<file path="config.mk">
export PLATFORM = ihp-sg13g2
export DESIGN_NAME = apb3_bridge_ctrl_flat
export DESIGN_NICKNAME = d
export VERILOG_FILES = /design/src/rtl/apb3_bridge_ctrl_if.sv /design/src/rtl/apb3_bridge_ctrl.sv /design/src/flat_wrapper.sv
export SDC_FILE = /design/constraint.sdc
export NUM_CORES = 1
export LEC_CHECK = 0
export ABC_AREA = 1
export BUFFER_PORTS_ARGS = -buffer_cell sg13g2_buf_4
export CAP_MARGIN = 40
export CORE_UTILIZATION = 51
export CTS_BUF_LIST = sg13g2_buf_4 sg13g2_buf_8
export CTS_CLUSTER_SIZE = 7
export DETAILED_ROUTE_END_ITERATION = 10
export PLACE_DENSITY = 0.89
export SYNTH_ARGS = -nofsm -noshare
export SYNTH_HDL_FRONTEND = slang
export SYNTH_SLANG_ARGS = --single-unit
</file>
<file path="constraint.sdc">
create_clock -name hclk -period 1.3 [get_ports hclk]
set_clock_uncertainty 0.15 [all_clocks]
set_input_delay 0.065 -clock hclk [delete_from_list [all_inputs] [get_ports hclk]]
set_output_delay 0.065 -clock hclk [all_outputs]
set_load 0.01 [all_outputs]
</file>
<file path="src/rtl/apb3_bridge_ctrl_if.sv">
// rtl/apb3_bridge_ctrl_if.sv - AHB-side and APB-side signal bundle for the bridge controller
//
// Purpose: groups the qualified AHB transfer inputs, the AHB response outputs and the
//          APB3 master signals of apb3_bridge_ctrl into one bundle.
// Modports:
//   master : bridge view (drives AHB response and APB request, reads AHB request / APB response)
//   slave  : environment view (AHB slave interface regs plus APB slave mux)
// Signals:
//   valid, haddr, hwrite, hwdata        AHB qualified transfer in
//   hreadyout, hresp, hrdata            AHB response out
//   psel, penable, pwrite, paddr, pwdata APB request out
//   prdata, pready, pslverr             APB response in
//   timeout_o                           1-cycle pulse on wait-state timeout abort

interface apb3_bridge_ctrl_if #(
    parameter int ADDR_W     = 32,
    parameter int DATA_W     = 32,
    parameter int NUM_SLAVES = 4
);
    logic                  valid;
    logic [ADDR_W-1:0]     haddr;
    logic                  hwrite;
    logic [DATA_W-1:0]     hwdata;
    logic                  hreadyout;
    logic                  hresp;
    logic [DATA_W-1:0]     hrdata;
    logic [NUM_SLAVES-1:0] psel;
    logic                  penable;
    logic                  pwrite;
    logic [ADDR_W-1:0]     paddr;
    logic [DATA_W-1:0]     pwdata;
    logic [DATA_W-1:0]     prdata;
    logic                  pready;
    logic                  pslverr;
    logic                  timeout_o;

    // The bridge is the APB master, hence "master" is the bridge-side view.
    modport master (
        input  valid, haddr, hwrite, hwdata, prdata, pready, pslverr,
        output hreadyout, hresp, hrdata, psel, penable, pwrite, paddr, pwdata, timeout_o
    );

    modport slave (
        output valid, haddr, hwrite, hwdata, prdata, pready, pslverr,
        input  hreadyout, hresp, hrdata, psel, penable, pwrite, paddr, pwdata, timeout_o
    );
endinterface

</file>
<file path="src/rtl/apb3_bridge_ctrl.sv">
// rtl/apb3_bridge_ctrl.sv - AHB-to-APB3 bridge controller with decode, wait states and timeout
//
// Purpose: accepts qualified AHB transfers, decodes a one-hot PSEL, runs APB3 SETUP/ACCESS
//          with PREADY wait states, PSLVERR mapping and a wait-state timeout, and returns the
//          two-cycle AHB ERROR response on decode error, slave error or timeout.
// Ports:
//   hclk     in  clock, single domain
//   hresetn  in  synchronous reset, active-high (name kept from the AHB side)
//   bus      apb3_bridge_ctrl_if.master, all bus signals; every output is registered

module apb3_bridge_ctrl #(
    parameter int ADDR_W     = 32,
    parameter int DATA_W     = 32,
    parameter int NUM_SLAVES = 4,
    parameter int SLV_LSB    = 12,
    parameter int TIMEOUT    = 16,
    parameter int PSLVERR_EN = 1
) (
    input  logic                hclk,
    input  logic                hresetn,
    apb3_bridge_ctrl_if.master  bus
);

    localparam int SEL_W = (NUM_SLAVES > 1) ? $clog2(NUM_SLAVES) : 1;
    localparam int CNT_W = (TIMEOUT > 0) ? $clog2(TIMEOUT + 1) : 1;

    typedef enum logic [2:0] {
        S_IDLE,
        S_WWAIT,
        S_SETUP,
        S_ACCESS,
        S_ERR1,
        S_ERR2
    } state_t;

    state_t                r_state;
    logic [SEL_W-1:0]      r_idx;
    logic [CNT_W-1:0]      r_wait_cnt;
    logic                  r_hreadyout;
    logic                  r_hresp;
    logic [DATA_W-1:0]     r_hrdata;
    logic [NUM_SLAVES-1:0] r_psel;
    logic                  r_penable;
    logic                  r_pwrite;
    logic [ADDR_W-1:0]     r_paddr;
    logic [DATA_W-1:0]     r_pwdata;
    logic                  r_timeout;

    logic [SEL_W-1:0]      w_hidx;
    logic                  w_dec_err;
    logic [NUM_SLAVES-1:0] w_hsel;
    logic [NUM_SLAVES-1:0] w_rsel;
    logic                  w_tmo_hit;
    logic                  w_slv_err;

    always_comb begin
        w_hidx    = bus.haddr[SLV_LSB +: SEL_W];
        // Extra MSB so NUM_SLAVES == 2**SEL_W is representable in the compare.
        w_dec_err = ({1'b0, w_hidx} >= (SEL_W + 1)'(NUM_SLAVES));
        w_hsel    = '0;
        w_rsel    = '0;
        for (int i = 0; i < NUM_SLAVES; i++) begin
            w_hsel[i] = (w_hidx == SEL_W'(i));
            w_rsel[i] = (r_idx == SEL_W'(i));
        end
        // r_wait_cnt holds the number of earlier non-ready ACCESS cycles, so the
        // TIMEOUT-th ACCESS cycle is the one where it equals TIMEOUT-1.
        w_tmo_hit = (TIMEOUT != 0) && (r_wait_cnt == CNT_W'(TIMEOUT - 1));
        w_slv_err = bus.pslverr && (PSLVERR_EN != 0);
    end

    always_ff @(posedge hclk) begin
        if (hresetn) begin
            r_state     <= S_IDLE;
            r_idx       <= '0;
            r_wait_cnt  <= '0;
            r_hreadyout <= 1'b1;
            r_hresp     <= 1'b0;
            r_hrdata    <= '0;
            r_psel      <= '0;
            r_penable   <= 1'b0;
            r_pwrite    <= 1'b0;
            r_paddr     <= '0;
            r_pwdata    <= '0;
            r_timeout   <= 1'b0;
        end else begin
            r_timeout <= 1'b0;
            case (r_state)
                S_IDLE: begin
                    if (bus.valid) begin
                        r_paddr     <= bus.haddr;
                        r_pwrite    <= bus.hwrite;
                        r_idx       <= w_hidx;
                        r_hreadyout <= 1'b0;
                        if (w_dec_err) begin
                            r_hresp <= 1'b1;
                            r_state <= S_ERR1;
                        end else if (bus.hwrite) begin
                            r_state <= S_WWAIT;
                        end else begin
                            // Read skips WWAIT, so select from the live address.
                            r_psel  <= w_hsel;
                            r_state <= S_SETUP;
                        end
                    end
                end
                S_WWAIT: begin
                    r_pwdata <= bus.hwdata;
                    r_psel   <= w_rsel;
                    r_state  <= S_SETUP;
                end
                S_SETUP: begin
                    r_penable  <= 1'b1;
                    r_wait_cnt <= '0;
                    r_state    <= S_ACCESS;
                end
                S_ACCESS: begin
                    if (bus.pready) begin
                        r_psel    <= '0;
                        r_penable <= 1'b0;
                        if (w_slv_err) begin
                            r_hresp <= 1'b1;
                            r_state <= S_ERR1;
                        end else begin
                            r_hreadyout <= 1'b1;
                            if (!r_pwrite) begin
                                r_hrdata <= bus.prdata;
                            end
                            r_state <= S_IDLE;
                        end
                    end else if (w_tmo_hit) begin
                        r_psel    <= '0;
                        r_penable <= 1'b0;
                        r_hresp   <= 1'b1;
                        r_timeout <= 1'b1;
                        r_state   <= S_ERR1;
                    end else if (r_wait_cnt != '1) begin
                        r_wait_cnt <= r_wait_cnt + CNT_W'(1);
                    end
                end
                S_ERR1: begin
                    r_hreadyout <= 1'b1;
                    r_state     <= S_ERR2;
                end
                S_ERR2: begin
                    // valid here belongs to a transfer the master must cancel.
                    r_hresp <= 1'b0;
                    r_state <= S_IDLE;
                end
                default: begin
                    r_state <= S_IDLE;
                end
            endcase
        end
    end

    assign bus.hreadyout = r_hreadyout;
    assign bus.hresp     = r_hresp;
    assign bus.hrdata    = r_hrdata;
    assign bus.psel      = r_psel;
    assign bus.penable   = r_penable;
    assign bus.pwrite    = r_pwrite;
    assign bus.paddr     = r_paddr;
    assign bus.pwdata    = r_pwdata;
    assign bus.timeout_o = r_timeout;

endmodule

</file>
<file path="src/flat_wrapper.sv">
// flat-port wrapper written by rule: the top's interface ports become plain ports
module apb3_bridge_ctrl_flat 
#(
    parameter int ADDR_W     = 32,
    parameter int DATA_W     = 32,
    parameter int NUM_SLAVES = 4,
    parameter int SLV_LSB    = 12,
    parameter int TIMEOUT    = 16,
    parameter int PSLVERR_EN = 1
)
  (hclk, hresetn, bus_valid, bus_haddr, bus_hwrite, bus_hwdata, bus_prdata, bus_pready, bus_pslverr, bus_hreadyout, bus_hresp, bus_hrdata, bus_psel, bus_penable, bus_pwrite, bus_paddr, bus_pwdata, bus_timeout_o);
  apb3_bridge_ctrl_if #(.ADDR_W(ADDR_W), .DATA_W(DATA_W), .NUM_SLAVES(NUM_SLAVES)) bus_i ();
  input  logic hclk;
  input  logic hresetn;
  input wire logic [$bits(bus_i.valid)-1:0] bus_valid;
  input wire logic [$bits(bus_i.haddr)-1:0] bus_haddr;
  input wire logic [$bits(bus_i.hwrite)-1:0] bus_hwrite;
  input wire logic [$bits(bus_i.hwdata)-1:0] bus_hwdata;
  input wire logic [$bits(bus_i.prdata)-1:0] bus_prdata;
  input wire logic [$bits(bus_i.pready)-1:0] bus_pready;
  input wire logic [$bits(bus_i.pslverr)-1:0] bus_pslverr;
  output wire logic [$bits(bus_i.hreadyout)-1:0] bus_hreadyout;
  output wire logic [$bits(bus_i.hresp)-1:0] bus_hresp;
  output wire logic [$bits(bus_i.hrdata)-1:0] bus_hrdata;
  output wire logic [$bits(bus_i.psel)-1:0] bus_psel;
  output wire logic [$bits(bus_i.penable)-1:0] bus_penable;
  output wire logic [$bits(bus_i.pwrite)-1:0] bus_pwrite;
  output wire logic [$bits(bus_i.paddr)-1:0] bus_paddr;
  output wire logic [$bits(bus_i.pwdata)-1:0] bus_pwdata;
  output wire logic [$bits(bus_i.timeout_o)-1:0] bus_timeout_o;
  assign bus_i.valid = bus_valid;
  assign bus_i.haddr = bus_haddr;
  assign bus_i.hwrite = bus_hwrite;
  assign bus_i.hwdata = bus_hwdata;
  assign bus_i.prdata = bus_prdata;
  assign bus_i.pready = bus_pready;
  assign bus_i.pslverr = bus_pslverr;
  assign bus_hreadyout = bus_i.hreadyout;
  assign bus_hresp = bus_i.hresp;
  assign bus_hrdata = bus_i.hrdata;
  assign bus_psel = bus_i.psel;
  assign bus_penable = bus_i.penable;
  assign bus_pwrite = bus_i.pwrite;
  assign bus_paddr = bus_i.paddr;
  assign bus_pwdata = bus_i.pwdata;
  assign bus_timeout_o = bus_i.timeout_o;
  apb3_bridge_ctrl #(.ADDR_W(ADDR_W), .DATA_W(DATA_W), .NUM_SLAVES(NUM_SLAVES), .SLV_LSB(SLV_LSB), .TIMEOUT(TIMEOUT), .PSLVERR_EN(PSLVERR_EN)) u_core (.hclk(hclk), .hresetn(hresetn), .bus(bus_i));
endmodule
</file>
==> results by group, run 1 <==
Status
  • Outcome: complete, but fails checks
  • Failing checks: fanout limit, setup timing

Worst setup path
  • Crit Path Max Fanout: 8
  • Slowest cell on crit path: o21ai_1
  • Cell family with most CP delay: buffers and inverters
  • RR Endpoint: u_core.bus.hrdata[14]
  • Worst setup SP type: flop
  • Crit path required time: 1.45 ns
  • Crit path largest cell delay: 0.26 ns
  • R2R cell count: 8
  • CP Capture Type: flop
  • Worst reg2reg path startpoint: u_core.r_state[2]
  • CP arrival: between 1.5 and 2 ns
  • CP cell instances: inv_8, nand3_1, inv_1, nand3b_1, buf_8, buf_2, o21ai_1, a21oi_1
  • Critical path class: flop to flop
  • Bufs and invs on worst path: 4
  • Reg2Reg Setup Slack: -0.35 ns

Cells and area
  • FILL cells: approximately 120
  • N_diodes: 0
  • Fin nets: ~1200
  • Storage element area: approximately 0.0055 mm2
  • Most frequent cells in the layout: buf_4, inv_1, tiehi, dfrbpq_1, dlygate4sd3_1
  • Most common cell after layout, fill and taps aside: buf_4
  • Share of cells above drive strength 1: slightly above 30%
  • Synthesis-to-layout area growth: 86.09%
  • Area of the multi-input gates: 0.002649 mm2
  • Final core utilization: between 90% and 100%
  • Layout Cells excl Fill: 1093

Placed design
  • DP Cell Count: 897
  • IO buf count: around 200
  • Final GP Congestion: slightly below 0.6
  • Post-DP HPWL: 18050 um

Yosys
  • YS warnings: 1
  • Mean Syn Cell Area: between 15 and 20 um2
  • Top-area cell type share of the netlist area: ~62%
  • Sequential-to-total area share from yosys stat: between 60 and 70%
  • Post-synthesis compound-gate area fraction: between 20 and 25%
  • Synth area leaders: dfrbpq_1, a21oi_1, o21ai_1, inv_1, nand2_1
  • Post-synthesis xor/xnor area fraction: 0%
  • Simple-gate share of the synthesized area: roughly 6.5%
  • Syn Inst Count: between 500 and 600
  • Synth area leader: dfrbpq_1
  • #FFs+latches synth: 113
  • Yosys cell types: 20
  • Synthesized area: between 0.008 and 0.009 mm2
  • Mux cell area share after synthesis: 0%
  • Largest family of logic cells by synthesized area: compound AO/OA/AOI/OAI gates

Routing
  • Vias/cell: roughly 6.7
  • DRC: 0
  • Iter 0 DRT Violations: roughly 1200
  • Post-route ant nets: 0
  • Drt pass-1 iters: 5
  • Vias: ~7300
  • DR WL/cell: ~40 um
  • Total routed wirelength: roughly 43000 um

CTS
  • Clock sink total: 113
  • CTS tree: done
  • Max H-tree Level: 5
  • Maximum buffer depth of the clock tree: 3
  • Total CTS buffers: 49
  • Clock-pin slew on the worst setup and hold paths: ~0.040 ns
  • Clk Latency, worst-skew pair: 0.44 ns
  • CTS root buffer: buf_4

Floorplan
  • Initial Utilization: a little over half
  • Tap cells: 0
  • IO Count: 207
  • Die X: between 150 and 200 um
  • Core area: approximately 0.017 mm2
  • Total Die Area: approximately 0.028 mm2
  • Die H: 167.4 um
  • Rows: 34

Timing
  • Hold Fails Final Rpt: 0
  • Fmax: just over 600 MHz
  • Final worst setup slack: -0.3484 ns
  • # setup viols final: a little over 80
  • Relative slew slack: approximately nine tenths
  • Slew Limit Fails: 0
  • Minimum clock period: 1.648 ns
  • Final Cycle Share: 126.8%
  • Pins over their fanout limit: 1
  • RSZ-0062 raised after global routing: yes
  • Worst-Margin Slew: 0.2741 ns

Pwr
  • Leak pwr: 0.2724 uW
  • Pwr/cell area: between 600 and 700 mW/mm2
  • VDD IR max: roughly 12 mV

GRT
  • GRT Total Usage: roughly 16%
  • Global route overflow: 0
  • First-pass GRT wire length: about 50000 um
  • Vias in the first global route: between 6000 and 7000
  • Antenna violations before repair: 0
  • Largest net degree at the start of global routing: 17

Hold path
  • Hold Path End: u_core.bus.psel[3]
  • Worst Hold Path Cells: 3
  • Class of the worst hold path: primary input to flop
  • Hold wc startpoint: hresetn

Flow run
  • Max-cap violations: 0
worst max path at each step:
| stage | startpoint | end | slack, ns | cells after the start |
|---|---|---|---|---|
| 2_1_floorplan | u_core.r_state[2] | u_core.bus.hrdata[10] | 0.16 | 8 |
| 3_3_place_gp | u_core.r_state[2] | u_core.bus.hrdata[0] | -0.02 | 9 |
| 3_5_place_dp | u_core.r_state[0] | u_core.bus.pwdata[16] | -0.10 | 8 |
| 4_1_cts | u_core.r_state[2] | u_core.bus.hrdata[12] | -0.01 | 9 |
| 5_1_grt | u_core.r_state[2] | u_core.bus.hrdata[10] | -0.44 | 9 |
| 6_report | u_core.r_state[2] | u_core.bus.hrdata[14] | -0.35 | 8 |
what timing repair did:
action                                 in CTS  in global routing
resized for setup                          13                 78
setup endpoints to repair                  33                 89
setup buffers                              13                 23
hold buffers                              101                  1
endpoints found under the hold margin     113                  1
pin swaps                                   4                 24
per-layer routing:
metal	vias to the layer above	wire length (um)	track usage (%)
Metal1	2819	-	-
Metal2	3546	20680	48.23
Metal3	921	13450	18.47
Metal4	35	8976	2.373
Metal5	-	84	0
power breakdown:
part / switching (uW) / internal (uW)
clock: 1410 / 1870
sequential: 211 / 5250
combinational: 1230 / 1210
through the flow:
| step | setup TNS, ns | total power [uW] | instance area, um2 | setup slack (ns) | hold slack [ns] |
|---|---|---|---|---|---|
| floorplan | 0 | 6069 | 9758 | 0.1641 | -0.02450 |
| global placement | -0.07063 | 6958 | 13140 | -0.01933 | 0.06597 |
| detailed placement | -1.045 | 7036 | 13150 | -0.1005 | 0.06766 |
| CTS | -0.03059 | 10210 | 15930 | -0.01332 | -0.2644 |
| global route | -14.44 | 11420 | 16650 | -0.4427 | 0.01701 |
| finish | -9.918 | 11170 | 16650 | -0.3484 | 0.04086 |
worst reg2reg max path, stage by stage, from the launching register on:
cell and delay [ns]:
dfrbpq_2 0.21, inv_8 0.03, nand3_1 0.13, inv_1 0.11
nand3b_1 0.24, buf_8 0.17, buf_2 0.14, o21ai_1 0.26
a21oi_1 0.09
registers in the layout, indices dropped and copies added, names as in the netlist:
| name | count |
|---|---|
| u_core.bus.pwrite | 1 |
| u_core.bus.timeout_o | 1 |
| u_core.bus.pwdata | 32 |
| u_core.r_idx | 1 |
| u_core.r_state | 3 |
| u_core.bus.hrdata | 32 |
| u_core.bus.psel | 4 |
| u_core.bus.hresp | 1 |
| u_core.bus.paddr | 31 |
| u_core.bus.penable | 1 |
| u_core.r_wait_cnt | 5 |
| u_core.bus.hreadyout | 1 |
cell families after synthesis:
family                 after synthesis
AO/OA/AOI/OAI                      211
other                                1
buffers and inverters              142
flip-flops                         113
AND/OR/NAND/NOR                     71
final cells by class:
class                           count  area share (%)
Sequential cell                   113           33.28
Tie cell                          113           4.927
Clock buffer                       49           5.145
Multi-Input combinational cell    282           15.91
Inverter                          109           3.652
Timing Repair Buffer              412           36.59
Clock inverter                     15          0.4905
cells in the mapped netlist, drive strengths merged:
library cell	number
dfrbpq	113
a21oi	110
inv	109
o21ai	100
buf	33
nand2	27
nor2	16
nand3	8
nor2b	7
nor3	5
nand2b	4
nand3b	2
a22oi	1
and2	1
nor4	1
tiehi	1
(Power assumes the default switching activity.)
==> run 2, diff against run 1 <==
- ABC_AREA: 1 -> unset
- CAP_MARGIN: 40 -> unset
==> results by group, run 2 <==
Worst setup path
  • Critical path class: flop to flop (unchanged)
  • Crit path required time: 1.46 ns (was 1.45 ns)
  • Crit Path Max Fanout: 4 (was 8)
  • Worst setup SP type: flop (unchanged)
  • CP arrival: 1.57 ns (was 1.80 ns)
  • CP Capture Type: flop (unchanged)

Pwr
  • Gate power share: 13.6% (was 21.9%)
  • Seq pwr share: 52.3% (was 48.8%)
  • Power share of the clock group: 34.0% (was 29.3%)
  • VDD IR max: 8.357 mV (was 12.13 mV)
  • Leak pwr: 0.2612 uW (was 0.2724 uW)
  • Switching share of power: 22.26% (was 25.54%)
  • Internal: 7463 uW (was 8318 uW)
  • Net switching power: 2137 uW (was 2853 uW)
  • Pwr/cell area: 600.9 mW/mm2 (was 671.1 mW/mm2)

Floorplan
  • Initial Utilization: 52.80% (was 52.73%)
  • IO Count: 207 (unchanged)
  • Total Die Area: 0.02815 mm2 (was 0.02803 mm2)
  • Die H: 167.8 um (was 167.4 um)
  • Rows: 34 (unchanged)
  • Core area: 0.01703 mm2 (was 0.01696 mm2)
  • Die X: 167.8 um (was 167.4 um)
  • Tap cells: 0 (unchanged)

Timing
  • Final Cycle Share: 108.8% (was 126.8%)
  • Fmax: 706.9 MHz (was 606.6 MHz)
  • Setup TNS Final: -1.281 ns (was -9.918 ns)
  • Minimum clock period: 1.415 ns (was 1.648 ns)
  • Worst-Margin Slew: 0.2281 ns (was 0.2741 ns)
  • Pins over their fanout limit: 1 (unchanged)
  • Slew Limit Fails: 0 (unchanged)
  • Hold Fails Final Rpt: 0 (unchanged)
  • Final worst setup slack: -0.1146 ns (was -0.3484 ns)
  • Relative slew slack: 90.90% (was 89.07%)
  • # setup viols final: 35 (was 83)
  • RSZ-0062 raised after global routing: yes (unchanged)

CTS
  • Max H-tree Level: 5 (unchanged)
  • Clock-pin slew on the worst setup and hold paths: 0.04 ns (about the same)
  • Clock sink total: 113 (unchanged)
  • Clk Latency, worst-skew pair: 0.43 ns (was 0.44 ns)
  • Maximum buffer depth of the clock tree: 3 (unchanged)
  • Total CTS buffers: 49 (unchanged)
  • CTS tree: done (unchanged)
  • CTS root buffer: buf_4 (unchanged)

Yosys
  • Post-synthesis xor/xnor area fraction: 0% (unchanged)
  • Most frequent cell after synthesis: nand2_1 (was dfrbpq_1)
  • Sequential-to-total area share from yosys stat: 61.57% (was 61.89%)
  • Yosys cell types: 26 (was 20)
  • Post-synthesis compound-gate area fraction: 12.07% (was 21.42%)
  • Synth area leader: dfrbpq_1 (unchanged)
  • Largest family of logic cells by synthesized area: simple AND/OR/NAND/NOR gates (was compound AO/OA/AOI/OAI gates)
  • Synthesized area: 0.008990 mm2 (was 0.008945 mm2)
  • Top-area cell type share of the netlist area: 61.57% (was 61.89%)
  • Mux cell area share after synthesis: 1.433% (was 0%)
  • Prevailing post-synth register cell: dfrbpq_1 (unchanged)
  • YS warnings: 1 (unchanged)
  • Mean Syn Cell Area: 16.96 um2 (was 16.63 um2)
  • #FFs+latches synth: 113 (unchanged)
  • Synth top cells by count: nand2_1, dfrbpq_1, a21oi_1, buf_1, nor2b_1 (was dfrbpq_1, a21oi_1, inv_1, o21ai_1, nand2_1)
  • Synth area leaders: dfrbpq_1, nand2_1, a21oi_1, buf_1, mux2_1 (was dfrbpq_1, a21oi_1, o21ai_1, inv_1, nand2_1)
  • Simple-gate share of the synthesized area: 21.49% (was 6.471%)
  • Syn Inst Count: 530 (was 538)

GRT
  • Vias in the first global route: 6237 (was 6105)
  • Global route overflow: 0 (unchanged)
  • Largest net degree at the start of global routing: 17 (unchanged)
  • GRT Total Usage: 16.79% (was 16.26%)
  • Antenna violations before repair: 0 (unchanged)
  • First-pass GRT wire length: 51430 um (was 49820 um)

Cells and area
  • Share of cells above drive strength 1: 29.53% (was 30.92%)
  • N_diodes: 0 (unchanged)
  • Layout Cells excl Fill: 1053 (was 1093)
  • Most frequent cells in the layout: buf_4, nand2_1, tiehi, dfrbpq_1, dlygate4sd3_1 (was buf_4, inv_1, tiehi, dfrbpq_1, dlygate4sd3_1)
  • Fin nets: 1142 (was 1182)
  • Synthesis-to-layout area growth: 77.70% (was 86.09%)
  • Most common cell after layout, fill and taps aside: buf_4 (unchanged)

Placed design
  • IO buf count: 206 (unchanged)
  • Post-DP HPWL: 18360 um (was 18050 um)
  • Final GP Congestion: 0.5651 (was 0.5962)
  • DP Cell Count: 877 (was 897)

Status
  • Outcome: complete, but fails checks (unchanged)
  • Failing checks: fanout limit, setup timing (unchanged)

Routing
  • Drt pass-1 iters: 5 (unchanged)
  • Iter 0 DRT Violations: 836 (was 1244)
  • DR WL/cell: 38.53 um (was 39.52 um)
  • Vias: 6821 (was 7321)
  • Total routed wirelength: 40580 um (was 43200 um)
  • Vias/cell: 6.478 (was 6.698)
  • Metal4 WL: 6771 um (was 8976 um)
  • Post-route ant nets: 0 (unchanged)
  • WL Metal3: 14270 um (was 13450 um)
  • Metal2 wire length: 19410 um (was 20680 um)
  • DRC: 0 (unchanged)
  • DR top layer: Metal5 (unchanged)

Flow run
  • Max-cap violations: 0 (unchanged)

Hold path
  • Class of the worst hold path: primary input to flop (unchanged)
## run 2: cell types whose count changed in the layout (fill, tap and decap cells not counted), moves of 6 or more
| cell | before | now |
|---|---|---|
| nor2_1 | 10 | 4 |
| a21oi_2 | 19 | 7 |
| mux2_1 | 0 | 6 |
| a21oi_1 | 91 | 100 |
| o21ai_1 | 100 | 5 |
| buf_1 | 59 | 44 |
| nand2_1 | 20 | 204 |
| inv_1 | 122 | 19 |
| buf_16 | 12 | 0 |
| buf_4 | 245 | 252 |
| buf_2 | 18 | 11 |
## run 2: per-stage QoR
| stage | hold WS (ns) | utilization (%) | power [uW] | worst slack (ns) | area [um2] |
|---|---|---|---|---|---|
| finish | 0.03292 | 93.83 | 9600 | -0.1146 | 15980 |
| global route | 0.01607 | 93.83 | 9798 | -0.1838 | 15980 |
| CTS | 0.03072 | 92.41 | 9112 | -0.005203 | 15730 |
| detailed placement | 0.06651 | 76.97 | 5959 | -0.01499 | 13110 |
| global placement | 0.06753 | 76.97 | 5928 | 0.06279 | 13110 |
| floorplan | 0.02076 | - | 5402 | -0.006273 | 9809 |
## run 2: layer usage
metal | vias to the layer above | global-route usage (%)
Metal4 | 19 | 3.505
Metal1 | 2755 | -
Metal5 | - | 0.03766
Metal3 | 755 | 20.73
Metal2 | 3292 | 46.47
## run 2: repair_timing
item	in CTS	in global routing
setup buffers	1	9
endpoints found under the hold margin	113	0
endpoints found under the setup margin	24	88
resized for setup	3	38
hold buffers	102	0
pin swaps	1	5
## run 2: final timing paths
kind / from / end / slack (ns) / cells past startpoint
min reg2reg: u_core.bus.pwdata[27] / u_core.bus.pwdata[27] / 0.16 / 2
max: u_core.r_wait_cnt[1] / u_core.bus.psel[1] / -0.11 / 5
min: bus_hwdata[28] / u_core.bus.pwdata[28] / 0.03 / 4
max reg2reg: u_core.r_wait_cnt[1] / u_core.bus.psel[1] / -0.11 / 5
## run 2: logic make-up (layout without fill, tap and decap cells)
family / count (synthesis) / count (layout)
AO/OA/AOI/OAI: 117 / 117
multiplexers: 7 / 7
AND/OR/NAND/NOR: 251 / 251
flip-flops: 113 / 113
buffers and inverters: 41 / 452
other: 1 / 113
## run 2: area by class of cell
class                   count  area [um2]
fillers                   346        1051
multi-input cells         375        3230
tie cells                 113       820.1
clock inverters            15       81.65
flip-flops and latches    113        5547
clock buffers              49       856.4
inverters                   6       36.29
repair buffers            382        5405
## run 2: power by group through the flow
stage | Clock (uW) | Combinational (uW) | Sequential [uW]
finish | 3270 | 1310 | 5020
global route | 3390 | 1380 | 5030
global placement | 0 | 879 | 5050
floorplan | 0 | 334 | 5070
detailed placement | 0 | 902 | 5060
CTS | 2990 | 1110 | 5010
## run 2: critical path, cell delays in order, from the launching register on
cell,delay [ns]
dfrbpq_2,0.21
nand3_1,0.12
nand3b_1,0.19
a221oi_1,0.26
buf_2,0.18
mux2_1,0.19
